**src/rtl/spi_arb_pkg.sv**
```systemverilog
// Shared types and sizing helpers for the SPI bus arbiter.
// Holds the sequencer state encoding and counter widths.
package spi_arb_pkg;

    typedef enum logic [1:0] {
        IDLE  = 2'd0,
        SETUP = 2'd1,
        RUN   = 2'd2,
        HOLD  = 2'd3
    } arb_state_e;

    // Timeout counter is sized for TIMEOUT_CYCLES up to 65536.
    localparam int TO_CNT_W    = 16;
    localparam int PHASE_CNT_W = 8;

    function automatic int len_width(input int max_bytes);
        return (max_bytes < 1) ? 1 : $clog2(max_bytes + 1);
    endfunction

endpackage

```
**src/rtl/rr_priority_pick.sv**
```systemverilog
// Combinational round-robin pick: first set request at or after ptr, wrapping.
// Returns a one-hot winner, its index and a found flag.
module rr_priority_pick #(
    parameter  int N     = 2,
    localparam int IDX_W = (N > 1) ? $clog2(N) : 1
) (
    input  logic [N-1:0]     req,
    input  logic [IDX_W-1:0] ptr,
    output logic             found,
    output logic [N-1:0]     win_onehot,
    output logic [IDX_W-1:0] win_idx
);

    logic [IDX_W:0]   sum      [N];
    logic [IDX_W-1:0] cand_idx [N];

    // cand_idx[gi] is the requester examined at priority position gi
    genvar gi;
    generate
        for (gi = 0; gi < N; gi++) begin : g_cand
            assign sum[gi]      = {1'b0, ptr} + (IDX_W+1)'(gi);
            assign cand_idx[gi] = (sum[gi] >= (IDX_W+1)'(N)) ?
                                  IDX_W'(sum[gi] - (IDX_W+1)'(N)) :
                                  sum[gi][IDX_W-1:0];
        end
    endgenerate

    always_comb begin
        found      = 1'b0;
        win_onehot = '0;
        win_idx    = '0;
        for (int off = 0; off < N; off++) begin
            if (!found && req[cand_idx[off]]) begin
                found                       = 1'b1;
                win_onehot[cand_idx[off]]   = 1'b1;
                win_idx                     = cand_idx[off];
            end
        end
    end

endmodule

```
**src/rtl/spi_bus_arbiter.sv**
```systemverilog
// Round-robin arbiter sharing one SPI shift engine between NUM_REQ requesters.
// Sequences CS setup, engine start, completion/timeout and a CS hold gap.
module spi_bus_arbiter
    import spi_arb_pkg::*;
#(
    parameter  int NUM_REQ            = 2,
    parameter  int ADD_range          = 7,
    parameter  int num_of_bytes_asked = 3,
    parameter  int CS_SETUP           = 2,
    parameter  int CS_HOLD            = 2,
    parameter  int TIMEOUT_CYCLES     = 1024,
    localparam int LEN_W              = len_width(num_of_bytes_asked)
) (
    input  logic                         clk,
    input  logic                         reset,
    input  logic [NUM_REQ-1:0]           req,
    input  logic [NUM_REQ*ADD_range-1:0] req_addr,
    input  logic [NUM_REQ*LEN_W-1:0]     req_len,
    output logic [NUM_REQ-1:0]           gnt,
    output logic [NUM_REQ-1:0]           done,
    output logic                         err,
    output logic [ADD_range-1:0]         CS_address,
    output logic                         CS_spi,
    output logic                         spi_start,
    output logic [LEN_W-1:0]             spi_len,
    output logic                         spi_abort,
    input  logic                         spi_done
);

    localparam int IDX_W = (NUM_REQ > 1) ? $clog2(NUM_REQ) : 1;
    localparam logic [IDX_W-1:0]       LAST_IDX   = IDX_W'(NUM_REQ - 1);
    localparam logic [LEN_W:0]         MAX_LEN    = (LEN_W+1)'(num_of_bytes_asked);
    localparam logic [PHASE_CNT_W-1:0] SETUP_LAST = PHASE_CNT_W'(CS_SETUP - 1);
    localparam logic [PHASE_CNT_W-1:0] HOLD_LAST  = PHASE_CNT_W'(CS_HOLD - 1);
    localparam logic [TO_CNT_W-1:0]    TO_LAST    = TO_CNT_W'(TIMEOUT_CYCLES - 1);

    logic [ADD_range-1:0] addr_arr [NUM_REQ];
    logic [LEN_W-1:0]     len_arr  [NUM_REQ];

    genvar gi;
    generate
        for (gi = 0; gi < NUM_REQ; gi++) begin : g_unpack
            assign addr_arr[gi] = req_addr[gi*ADD_range +: ADD_range];
            assign len_arr[gi]  = req_len[gi*LEN_W +: LEN_W];
        end
    endgenerate

    arb_state_e               state_q, state_d;
    logic [IDX_W-1:0]         rr_ptr_q, rr_ptr_d;
    logic [NUM_REQ-1:0]       gnt_q, gnt_d;
    logic [NUM_REQ-1:0]       done_q, done_d;
    logic                     err_q, err_d;
    logic [ADD_range-1:0]     cs_addr_q, cs_addr_d;
    logic                     cs_n_q, cs_n_d;
    logic                     spi_start_q, spi_start_d;
    logic [LEN_W-1:0]         spi_len_q, spi_len_d;
    logic                     spi_abort_q, spi_abort_d;
    logic [PHASE_CNT_W-1:0]   phase_cnt_q, phase_cnt_d;
    logic [TO_CNT_W-1:0]      to_cnt_q, to_cnt_d;

    logic                     pick_found;
    logic [NUM_REQ-1:0]       pick_onehot;
    logic [IDX_W-1:0]         pick_idx;
    logic [ADD_range-1:0]     win_addr;
    logic [LEN_W-1:0]         win_len;

    rr_priority_pick #(
        .N(NUM_REQ)
    ) u_pick (
        .req        (req),
        .ptr        (rr_ptr_q),
        .found      (pick_found),
        .win_onehot (pick_onehot),
        .win_idx    (pick_idx)
    );

    assign win_addr = addr_arr[pick_idx];
    assign win_len  = len_arr[pick_idx];

    always_comb begin
        state_d     = state_q;
        rr_ptr_d    = rr_ptr_q;
        gnt_d       = gnt_q;
        done_d      = '0;
        err_d       = 1'b0;
        cs_addr_d   = cs_addr_q;
        cs_n_d      = cs_n_q;
        spi_start_d = 1'b0;
        spi_len_d   = spi_len_q;
        spi_abort_d = 1'b0;
        phase_cnt_d = phase_cnt_q;
        to_cnt_d    = to_cnt_q;

        case (state_q)
            IDLE: begin
                if (pick_found) begin
                    gnt_d     = pick_onehot;
                    cs_addr_d = win_addr;
                    rr_ptr_d  = (pick_idx == LAST_IDX) ? '0 : pick_idx + IDX_W'(1);
                    // Empty or oversized transfers complete at once without touching CS;
                    // HOLD is entered on its last count so it lasts a single cycle.
                    if (win_len == '0 || {1'b0, win_len} > MAX_LEN) begin
                        done_d      = pick_onehot;
                        err_d       = (win_len != '0);
                        phase_cnt_d = HOLD_LAST;
                        state_d     = HOLD;
                    end else begin
                        cs_n_d      = 1'b0;
                        spi_len_d   = win_len;
                        phase_cnt_d = '0;
                        state_d     = SETUP;
                    end
                end
            end
            SETUP: begin
                if (phase_cnt_q == SETUP_LAST) begin
                    spi_start_d = 1'b1;
                    to_cnt_d    = '0;
                    state_d     = RUN;
                end else begin
                    phase_cnt_d = phase_cnt_q + PHASE_CNT_W'(1);
                end
            end
            RUN: begin
                // spi_done is tested first so a completion on the timeout cycle is not an error
                if (spi_done || to_cnt_q == TO_LAST) begin
                    done_d      = gnt_q;
                    err_d       = !spi_done;
                    spi_abort_d = !spi_done;
                    cs_n_d      = 1'b1;
                    phase_cnt_d = '0;
                    state_d     = HOLD;
                end else begin
                    to_cnt_d = to_cnt_q + TO_CNT_W'(1);
                end
            end
            HOLD: begin
                gnt_d = '0;
                if (phase_cnt_q == HOLD_LAST) begin
                    state_d = IDLE;
                end else begin
                    phase_cnt_d = phase_cnt_q + PHASE_CNT_W'(1);
                end
            end
            default: state_d = IDLE;
        endcase
    end

    always_ff @(posedge clk) begin
        if (reset) begin
            state_q     <= IDLE;
            rr_ptr_q    <= '0;
            gnt_q       <= '0;
            done_q      <= '0;
            err_q       <= 1'b0;
            cs_addr_q   <= '0;
            cs_n_q      <= 1'b1;
            spi_start_q <= 1'b0;
            spi_len_q   <= '0;
            spi_abort_q <= 1'b0;
            phase_cnt_q <= '0;
            to_cnt_q    <= '0;
        end else begin
            state_q     <= state_d;
            rr_ptr_q    <= rr_ptr_d;
            gnt_q       <= gnt_d;
            done_q      <= done_d;
            err_q       <= err_d;
            cs_addr_q   <= cs_addr_d;
            cs_n_q      <= cs_n_d;
            spi_start_q <= spi_start_d;
            spi_len_q   <= spi_len_d;
            spi_abort_q <= spi_abort_d;
            phase_cnt_q <= phase_cnt_d;
            to_cnt_q    <= to_cnt_d;
        end
    end

    assign gnt        = gnt_q;
    assign done       = done_q;
    assign err        = err_q;
    assign CS_address = cs_addr_q;
    assign CS_spi     = cs_n_q;
    assign spi_start  = spi_start_q;
    assign spi_len    = spi_len_q;
    assign spi_abort  = spi_abort_q;

endmodule

```
**config.mk**
```make
export PLATFORM = ihp-sg13g2
export DESIGN_NAME = spi_bus_arbiter
export DESIGN_NICKNAME = d
export VERILOG_FILES = /design/src/rtl/spi_arb_pkg.sv /design/src/rtl/rr_priority_pick.sv /design/src/rtl/spi_bus_arbiter.sv
export SDC_FILE = /design/constraint.sdc
export NUM_CORES = 1
export LEC_CHECK = 0
export BUFFER_PORTS_ARGS = -buffer_cell sg13g2_buf_2
export CAP_MARGIN = 20
export CORE_MARGIN = 20
export CORE_UTILIZATION = 45
export DETAILED_ROUTE_END_ITERATION = 7
export PLACE_DENSITY = 0.67
export SLEW_MARGIN = 20
export SYNTH_ARGS = -nofsm -noshare
export SYNTH_HDL_FRONTEND = slang
export SYNTH_SLANG_ARGS = --single-unit
```
**constraint.sdc**
```tcl
create_clock -name clk -period 1.3 [get_ports clk]
set_input_delay 0.065 -clock clk [delete_from_list [all_inputs] [get_ports clk]]
set_output_delay 0.065 -clock clk [all_outputs]
set_load 0.01 [all_outputs]
```
# == Word-level counts from Yosys, hierarchy flattened ==
# Cells that the tools add are included.
# totals
ff_bits,44
word_cells,116
inputBits,23
# op_classes
n_eq_ne,12
n_lt_le_gt_ge,7
n_reduce_logical,22
n_bitwise,5
add_sub_neg,6
mux,52
# ops
operator,count
two-way mux 16 bit,2
one-hot mux 16 bit (2 select lines),1
two-way mux 2 bit,14
two-way mux 8 bit,3
one-hot mux 8 bit (3 select lines),1
two-way mux 1 bit,21
two-way mux 7 bit,3
"adder 16 x 1 -> 16 bit, second input constant",1
"equality test 16 x 10 -> 1 bit, second input constant",1
"!= test 2 bit, second input constant",7
AND reduction 3 bit,3
"adder 8 x 1 -> 8 bit, second input constant",1
"equality test 8 x 1 -> 1 bit, second input constant",1
one-hot mux 2 bit (2 select lines),2
one-hot mux 2 bit (4 select lines),1
AND reduction 4 bit,2
nonzero test 2 bit,4
OR reduction 2 bit,3
"equality test 2 bit, second input constant",2
">= comparator 2 bit, second input constant",2
zero test 2 bit,2
"less-than comparator 1 x 2 -> 1 bit, second input constant",2
one-hot mux 1 bit (2 select lines),2
AND reduction 2 bit,2
other kinds (13),21

# == Depth between registers and ports, before layout ==
# Gate-level depths: netlist of run 1.
# logic_depth
ltp_word,16
ltp_mapped,7
ltp_nobuf,5

# == By module ==
# Synthesis of run 1 repeated with hierarchy kept, for this count alone.
# unflattened
hier_cells,296
hier_area_um2,4606.6
# modules_own_cells
module,area_per_inst_um2,cells_per_inst,seq_area_each_um2,instances
spi_bus_arbiter,4557.7,290,2155.5,1
rr_priority_pick,49.0,6,0.0,1

# == Worst setup path before layout of run 1 ==
# Ideal clock, no wire load.
# synth_timing
path_kind,reg2reg
startpoint,register to_cnt_q[0]
endpoint,register phase_cnt_q[7]
setup_ns,0.125
required_time_ns,1.175
path_slack_ns,0.166
path_stages_with_launch,7
t_arrival_ns,1.010
cell_sequence,dfrbpq_1 > and4_2 > and3_1 > buf_8 > a21oi_2 > or4_1 > a21oi_1
# synth_via
elab_chain_cells,4
# synth_lines
item,line,rtl
from (decl),spi_bus_arbiter.sv:59,"logic [TO_CNT_W-1:0] to_cnt_q, to_cnt_d;"
from (signal assigned),spi_bus_arbiter.sv:175,to_cnt_q <= to_cnt_d;
equality test 16 x 10 -> 1 bit,spi_bus_arbiter.sv:126,if (spi_done || to_cnt_q == TO_LAST) begin
logical OR 1 bit,spi_bus_arbiter.sv:126,
!= test 2 bit (no source line),--,
AND reduction 3 bit (no source line),--,
to (signal assigned),spi_bus_arbiter.sv:174,phase_cnt_q <= phase_cnt_d;
to (decl),spi_bus_arbiter.sv:58,"logic [PHASE_CNT_W-1:0] phase_cnt_q, phase_cnt_d;"
# No other way between the ends.
# A chain may end at the register's enable or synchronous reset.

# == Worst setup path after layout of run 1 ==
# layout_timing
startpoint,register to_cnt_q[2]
endpoint,register phase_cnt_q[0]
# Same word-level chain as after synthesis.

==> flow_summary.ini, run 1 <==
[min_path]
hold_class = input pin to register

[die]
io_pins = 40
dieArea_mm2 = 0.01921
rows = 25
taps = 0
initial_core_util_pct = 47.06
dieWidth_um = 138.6
die_h_um = 138.6
core-area_mm2 = 0.009299

[power]
seqPwrFrac_pct = 68.3
power_frac_clock_pct = 19.6
peakVddDrop_mv = 3.801
p_sw_mw = 0.5354
p_int_mw = 2.328
powerDensity_mw_per_mm2 = 545.3
pwr-share-comb_pct = 12.1
leakage_nw = 270.0
switching_share_pct = 18.70

[setup_path]
cp-end-kind = register
start_kind = register
critical_path_required_ns = 1.41
crit_fanout = 6
r2r_slack_ns = 0.07
critPathKind = register to register
crit_arrival_ns = 1.33

[status]
status = complete, no violations

[cells_and_area]
final_nets = 394
fin_area_mm2 = 0.005251
fillers = 529
post-route-util_pct = 56.47
syn_to_final_growth_pct = 19.98
antenna_cells = 0
layout-drive-gt1-share_pct = 16.09

[logic_synthesis]
avgSynthCellArea_um2 = 16.39
syn_inst = 267
ys_seq_area_share_pct = 49.25
synth-main-ff-cell = dfrbpq_1
synth-seq-cells = 44
synth_cell_types = 34
ys.warnings.count = 1
synth_area_mm2 = 0.004376

[global_routing]
grt_max_degree = 9
grt_pass1_vias = 2114
overflow = 0
grtUsageTotal_pct = 5.702
antenna_found_initial = 0
grt_pass1_wl_mm = 12.46

[clock_network]
cts.sinks = 44
cts_setup_buffers = 0
cts_root_buf = buf_4
clock_latency_ns = 0.23
cts-htree-levels = 3
cts_buffers = 9
ctsHoldBuffers = 0
cts_tree = done
path_clk_slew_ns = 0.05
clk_path_buf_depth = 2

[job]
cap_violations = 0

[placement]
post-dp-hpwl_mm = 6.193
placed_cell_area_mm2 = 0.005089
dp_slack_ns = 0.07101
place_congestion = 0.4674
portBuffers = 39

[routing]
vias_per_cell = 5.584
wl_metal3_mm = 3.213
drtAntennaViolNets = 0
routed-wl-metal4_um = 191
post-route-drc-count = 0
first_pass_iters = 4
drt-wirelength-per-cell_um = 20.97
drt_iter0_drc = 130
wl_metal2_mm = 4.398
wl_mm = 7.823
vias = 2083

[sta]
max_clock_freq_ghz = 0.8159
worst_slack_ns = 0.07439
tightest_slew_ns = 0.2259
fin_crit_sh_pct = 94.28
setup_viol = 0
fin_crit_ns = 1.226
relSlewSlack_pct = 90.99
drv_fanout = 0
hold_viol = 0
finClkSkew_ns = 0.007033
rsz0062_at_grt = no
drv_slew = 0
fin_setup_tns_ns = 0
[routing by layer]
metal,track usage (%),share of wire (%),vias to the layer above
Metal5,0,0.26,-
Metal4,0,2.4,2
Metal3,8.370,41,28
Metal2,15.31,56,909
Metal1,-,-,1144
[cells in the mapped netlist (2+ instances only)]
| cell | number | area share (%) |
|---|---|---|
| nand2_1 | 21 | 3.5 |
| nor2_1 | 36 | 6.0 |
| xnor2_1 | 2 | 0.66 |
| and2_1 | 4 | 0.83 |
| nor4_1 | 4 | 1.0 |
| or4_1 | 3 | 1.0 |
| nor3_1 | 13 | 2.7 |
| nand4_1 | 9 | 2.2 |
| inv_1 | 8 | 1.0 |
| o21ai_1 | 17 | 3.5 |
| xor2_1 | 8 | 2.7 |
| and4_2 | 2 | 0.75 |
| and3_1 | 3 | 0.87 |
| buf_1 | 4 | 0.66 |
| nand3b_1 | 2 | 0.58 |
| a21o_1 | 7 | 2.0 |
| nand2b_1 | 4 | 0.83 |
| buf_4 | 2 | 0.66 |
| nand3_1 | 16 | 3.3 |
| mux2_1 | 10 | 4.1 |
| or3_1 | 7 | 2.0 |
| buf_2 | 3 | 0.62 |
| or2_1 | 3 | 0.62 |
| nor4_2 | 2 | 1.0 |
| dfrbpq_1 | 44 | 49 |
| a21oi_1 | 25 | 5.2 |
[power groups by stage]
stage | combinational [mW] | clock [mW] | sequential [mW]
6_report | 0.347 | 0.561 | 1.95
5_1_grt | 0.391 | 0.629 | 1.96
4_1_cts | 0.346 | 0.588 | 1.95
3_5_place_dp | 0.344 | 0 | 1.98
3_3_place_gp | 0.337 | 0 | 1.98
2_1_floorplan | 0.212 | 0 | 1.98
[layout make-up]
| type | instances | area, um^2 | area share [%] |
|---|---|---|---|
| Timing Repair Buffer | 60 | 517.1 | 9.848 |
| Clock inverter | 4 | 21.77 | 0.4147 |
| Clock buffer | 9 | 130.6 | 2.488 |
| Multi-Input combinational cell | 204 | 2061 | 39.25 |
| Tie cell | 44 | 319.3 | 6.082 |
| Inverter | 8 | 43.55 | 0.8293 |
| Sequential cell | 44 | 2157 | 41.09 |
[path summary, 6_finish.rpt]
path | start | endpoint | cells after the start
worst max-delay path | to_cnt_q[2] | phase_cnt_q[0] | 6
worst min-delay path | reset | spi_len[1] | 2
worst max register to register | to_cnt_q[2] | phase_cnt_q[0] | 6
worst min register to register | CS_spi | CS_spi | 2
[worst max-delay path: stages, from the launching register on]
cell      delay [ns]
dfrbpq_1        0.23
and4_2          0.23
and3_1          0.17
a21oi_2         0.12
buf_2           0.13
nor4_1          0.16
nor3_1          0.07
[timing repair]
| item | CTS | global route |
|---|---|---|
| gates resized for setup | 0 | 3 |
| endpoints found under the setup margin | 0 | 7 |
| hold endpoints to repair | 0 | 0 |
[cell usage in the layout, fill, tap and decap left out, types with 3 or more instances in the layout]
| cell | count |
|---|---|
| a21o_1 | 7 |
| a21oi_1 | 25 |
| and2_1 | 4 |
| and3_1 | 3 |
| buf_1 | 18 |
| buf_2 | 41 |
| buf_4 | 10 |
| dfrbpq_1 | 43 |
| inv_1 | 12 |
| mux2_1 | 10 |
| nand2_1 | 21 |
| nand2b_1 | 4 |
| nand3_1 | 16 |
| nand4_1 | 9 |
| nor2_1 | 36 |
| nor3_1 | 13 |
| nor4_1 | 4 |
| o21ai_1 | 17 |
| or2_1 | 3 |
| or3_1 | 7 |
| or4_1 | 3 |
| tiehi | 44 |
| xor2_1 | 8 |
[sequential cells by signal, indices dropped and copies added, names as in the netlist]
signal,cells
to_cnt_q,16
err,1
spi_start,1
spi_abort,1
phase_cnt_q,8
spi_len,2
rr_ptr_q,1
gnt,2
CS_address,7
state_q,2
done,2
CS_spi,1
[stage by stage]
stage,std cells,hold slack (ns),power [mW]
after floorplan,310,0.2221,2.192
final,373,0.01781,2.863
after global routing,373,0.007785,2.979
after detailed placement,360,0.2628,2.323
after global placement,360,0.2558,2.315
after CTS,373,0.01181,2.888
[cells by family (layout without fill, tap and decap cells)]
kind of cell	count (synthesis)	count (layout)	synth area share, %
flip-flops	44	44	49.25
buffers and inverters	18	81	3.483
other	1	44	0.1658
XOR/XNOR	10	10	3.317
multiplexers	10	10	4.146
AND/OR/NAND/NOR	133	133	28.32
AO/OA/AOI/OAI	51	51	11.32
No activity file was read; power rests on OpenSTA's default activity.
==> run 2, diff against run 1 <==
CORE_UTILIZATION = 40   (was 45)
PLACE_DENSITY = unset   (was 0.67)
==> flow_summary.ini, run 2 (synthesis results as in run 1) <==
[routing]
wl_mm = 7.912
drt-wirelength-per-cell_um = 20.99
vias = 2070
drtAntennaViolNets = 0
first_pass_iters = 4
post-route-drc-count = 0
vias_per_cell = 5.491
drt_iter0_drc = 104

[power]
p_int_mw = 2.330
powerDensity_mw_per_mm2 = 542.1
leakage_nw = 324.8
switching_share_pct = 18.70
p_sw_mw = 0.5361
seqPwrFrac_pct = 68.3
pwr-share-comb_pct = 12.1
peakVddDrop_mv = 4.733
power_frac_clock_pct = 19.6

[sta]
tightest_slew_ns = 0.2346
drv_slew = 0
finClkSkew_ns = 0.005973
hold_viol = 0
max_clock_freq_ghz = 0.8104
rsz0062_at_grt = yes
fin_crit_sh_pct = 94.92
relSlewSlack_pct = 90.64
setup_viol = 0
worst_slack_ns = 0.06607
drv_fanout = 0
fin_crit_ns = 1.234

[global_routing]
antenna_found_initial = 0
grt_pass1_wl_mm = 12.83
grt_pass1_vias = 2114
grtUsageTotal_pct = 5.329
overflow = 0
grt_max_degree = 9

[min_path]
hold_class = input pin to register

[die]
initial_core_util_pct = 42.75
dieWidth_um = 144.6
taps = 0
io_pins = 40
dieArea_mm2 = 0.02091
rows = 26
core-area_mm2 = 0.01024
die_h_um = 144.6

[placement]
placed_cell_area_mm2 = 0.005082
post-dp-hpwl_mm = 6.236
place_congestion = 0.4913
portBuffers = 39
dp_slack_ns = 0.05527

[clock_network]
cts-htree-levels = 3
clk_path_buf_depth = 2
clock_latency_ns = 0.23
path_clk_slew_ns = 0.05
cts.sinks = 44
cts_tree = done
cts_root_buf = buf_4
cts_buffers = 9

[setup_path]
start_kind = register
crit_fanout = 4
critPathKind = register to register
crit_arrival_ns = 1.35
critical_path_required_ns = 1.41
cp-end-kind = register

[cells_and_area]
antenna_cells = 0
layout-drive-gt1-share_pct = 16.18
final_nets = 398
regArea_mm2 = 0.002157
post-route-util_pct = 51.65
syn_to_final_growth_pct = 20.81
layout_commonest_cell = tiehi
multi_input_area_mm2 = 0.002065
regMostFlops = to_cnt_q
fin_area_mm2 = 0.005287
largest_reg_flops = 16
layout_common_cells = 44 x tiehi, 43 x dfrbpq_1, 42 x buf_2
fillers = 618

[job]
cap_violations = 0

[status]
status = complete, no violations
-- run 2: cell count changes in the layout (fill, tap and decap cells not counted), sizes merged --
cell,before,now
buf,69,72
dlygate4sd3,0,1
-- run 2: per-layer routing --
metal   up-vias  global-route usage [%]  wire (um)
Metal5        -                       0          0
Metal4        0                       0        133
Metal3       35                   7.573       3100
Metal2      886                   14.63       4678
Metal1     1149                       -          -
-- run 2: through the flow --
stage                     power (mW)  hold WS [ns]  setup TNS, ns  instances
after floorplan                2.192        0.2221              0        310
after CTS                      2.889        0.1057              0        373
after detailed placement       2.324        0.2378              0        359
final                          2.866        0.1180              0        377
after global placement         2.318        0.2452              0        359
after global routing           2.991        0.1135      -0.005204        377
-- run 2: what timing repair did --
action | CTS | global route
resized for setup | 0 | 3
setup buffers | 0 | 4
endpoints found under the setup margin | 0 | 15
hold endpoints to repair | 2 | 0
hold buffers | 1 | 0
-- run 2: worst paths after layout --
check                           cells past startpoint  slack [ns]            end          from
worst max register to register                      7        0.07   to_cnt_q[12]   to_cnt_q[8]
worst min register to register                      2        0.30         CS_spi        CS_spi
worst max-delay path                                7        0.07   to_cnt_q[12]   to_cnt_q[8]
worst min-delay path                                4        0.12  CS_address[6]  req_addr[13]
-- run 2: final cells by class --
type | count | area share, %
clock buffers | 9 | 2.471
flip-flops and latches | 44 | 40.80
multi-input cells | 204 | 39.05
repair buffers | 64 | 10.40
tie cells | 44 | 6.040
clock inverters | 4 | 0.4118
inverters | 8 | 0.8236
-- run 2: power groups by stage --
stage	combinational [mW]	sequential (mW)	clock (mW)
after global routing	0.393	1.96	0.637
after CTS	0.347	1.96	0.586
after floorplan	0.212	1.98	0
final	0.348	1.96	0.562
after detailed placement	0.344	1.98	0
after global placement	0.341	1.98	0
-- run 2: critical path: stages (launching register included) --
cell and delay, ns:
dfrbpq_1 0.21, and4_2 0.22, nand3_1 0.12, buf_1 0.10, buf_1 0.07, nor4_1 0.21
xnor2_1 0.14, nor2_1 0.05
==> run 3, diff against run 2 <==
ABC_AREA = 1   (was unset)
==> flow_summary.ini, run 3 <==
[clock_network]
clock_latency_ns = 0.23
cts_root_buf = buf_4
cts_tree = done
cts-htree-levels = 3
path_clk_slew_ns = 0.04
cts_buffers = 9
cts.sinks = 44
clk_path_buf_depth = 2

[setup_path]
crit_buf_inv = 5
crit_fanout = 5
crit_arrival_ns = 1.33
path_cells = inv_4 -> nor2_2 -> nand3_1 -> nor2_2 -> nand3_1 -> buf_2 -> buf_1 -> inv_1 -> nor2_1 -> buf_1 -> o21ai_1 -> a21oi_1
crit_path_top_delay_cell = dfrbpq_2
cp-end-kind = register
slowest_delay_ns = 0.21
critPathKind = register to register
path_delay_family = simple AND/OR/NAND/NOR gates
start_kind = register
critical_path_required_ns = 1.42

[logic_synthesis]
yosysTopAreaCell = dfrbpq_1
synth_area_mm2 = 0.004097
synth_commonest_cells = 48 x nand2_1, 44 x dfrbpq_1, 34 x inv_1
avgSynthCellArea_um2 = 14.84
synth-seq-cells = 44
synth-main-ff-cell = dfrbpq_1
yosysMostFrequentCell = nand2_1
ys.warnings.count = 1
yosysTopAreaCellShare_pct = 52.61
synth_area_leaders = dfrbpq_1 53%, nand2_1 8.5%, a21oi_1 6.6%, nor2_1 5.8%, inv_1 4.5%
ys_seq_area_share_pct = 52.61
syn_inst = 276
synth_cell_types = 27

[cells_and_area]
layout_common_cells = 45 x nand2_1, 44 x tiehi, 42 x dfrbpq_1
post-route-util_pct = 51.81
final_nets = 414
regMostFlops = to_cnt_q
multi_input_area_mm2 = 0.001691
fin_area_mm2 = 0.005133
largest_reg_flops = 16
antenna_cells = 0
fillers = 608
layout_commonest_cell = nand2_1
layout-drive-gt1-share_pct = 21.37
syn_to_final_growth_pct = 25.29
regArea_mm2 = 0.002159

[routing]
drt_iter0_drc = 69
vias_per_cell = 4.911
drtAntennaViolNets = 0
vias = 1930
drt-wirelength-per-cell_um = 17.99
first_pass_iters = 4
post-route-drc-count = 0
wl_mm = 7.071

[sta]
drv_fanout = 0
tightest_slew_ns = 0.2504
rsz0062_at_grt = yes
fin_crit_sh_pct = 93.35
hold_viol = 0
fin_setup_tns_ns = 0
relSlewSlack_pct = 90.01
worst_slack_ns = 0.08646
max_clock_freq_ghz = 0.8240
drv_slew = 0
finClkSkew_ns = 0.004245
setup_viol = 0
fin_crit_ns = 1.214

[placement]
dp_slack_ns = -0.001166
post-dp-hpwl_mm = 5.618
place_congestion = 0.5395
placed_cell_area_mm2 = 0.004850
portBuffers = 39

[min_path]
hold_class = input pin to register

[die]
die_h_um = 141.2
rows = 26
io_pins = 40
initial_core_util_pct = 41.36
taps = 0
core-area_mm2 = 0.009907
dieArea_mm2 = 0.01994
dieWidth_um = 141.2

[job]
cap_violations = 0

[power]
peakVddDrop_mv = 16.66
leakage_nw = 311.9
powerDensity_mw_per_mm2 = 662.7
power_mw = 3.401

[global_routing]
grt_pass1_wl_mm = 11.60
antenna_found_initial = 0
grt_pass1_vias = 2100
grtUsageTotal_pct = 5.215
overflow = 0
grt_max_degree = 9

[status]
status = complete, no violations
-- run 3: cell count changes after synthesis, sizes merged, moves of 8 or more --
cell / before / now
nand2: 21 / 52
inv: 8 / 38
nor2b: 1 / 12
o21ai: 17 / 6
mux2: 10 / 0
xor2: 8 / 0
-- run 3: layout make-up --
class | instances | share of cell area [%]
Timing Repair Buffer | 66 | 11.56
Clock buffer | 9 | 2.545
Multi-Input combinational cell | 188 | 32.94
Clock inverter | 4 | 0.4242
Sequential cell | 44 | 42.06
Tie cell | 44 | 6.221
Inverter | 38 | 4.242
-- run 3: worst reg2reg max path, delay by kind of cell, from the launching register on --
family	cells	stage delay, ns
buffers and inverters	5	0.38
and+or+nand+nor	5	0.41
AOI/OAI and AO/OA	2	0.11
DFF	1	0.21
-- run 3: kinds of logic (layout without fill, tap and decap cells) --
kind of cell	Yosys count	count (layout)	synth area share [%]
compound gates	45	45	10.80
xor+xnor	1	1	0.3543
buf+inv	43	117	6.555
flops	44	44	52.61
other cells	1	44	0.1772
simple gates	142	142	29.50
-- run 3: what timing repair did --
action,in CTS,in global routing
setup endpoints to repair,1,22
setup buffers,3,5
pin swaps,0,4
hold buffers,2,0
hold endpoints to repair,3,0
gates resized for setup,0,10
-- run 3: metrics by stage --
stage / hold WS (ns) / cells
global route: 0.009123 / 393
floorplan: 0.1255 / 319
finish: 0.01510 / 393
global placement: 0.2372 / 370
CTS: 0.009165 / 388
detailed placement: 0.2365 / 370
-- run 3: worst paths after layout --
kind,cells past startpoint,slack (ns),startpoint,to
setup / recovery,12,0.09,phase_cnt_q[0],to_cnt_q[13]
hold / removal,3,0.02,req_addr[6],CS_address[6]
setup reg to reg,12,0.09,phase_cnt_q[0],to_cnt_q[13]
hold reg to reg,2,0.30,to_cnt_q[1],to_cnt_q[1]
-- run 3: power breakdown --
group	switching [mW]	internal, mW
clock network	0.301	0.263
logic	0.428	0.295
registers	0.0745	2.04
-- run 3: metal layers --
layer   share of wire [%]  vias up  track usage (%)  wire [um]
Metal5                  0        -                0          0
Metal4               0.58        0                0         41
Metal2                 53      813            12.80       3740
Metal3                 46        8            8.572       3288
Metal1                  -     1109                -          -
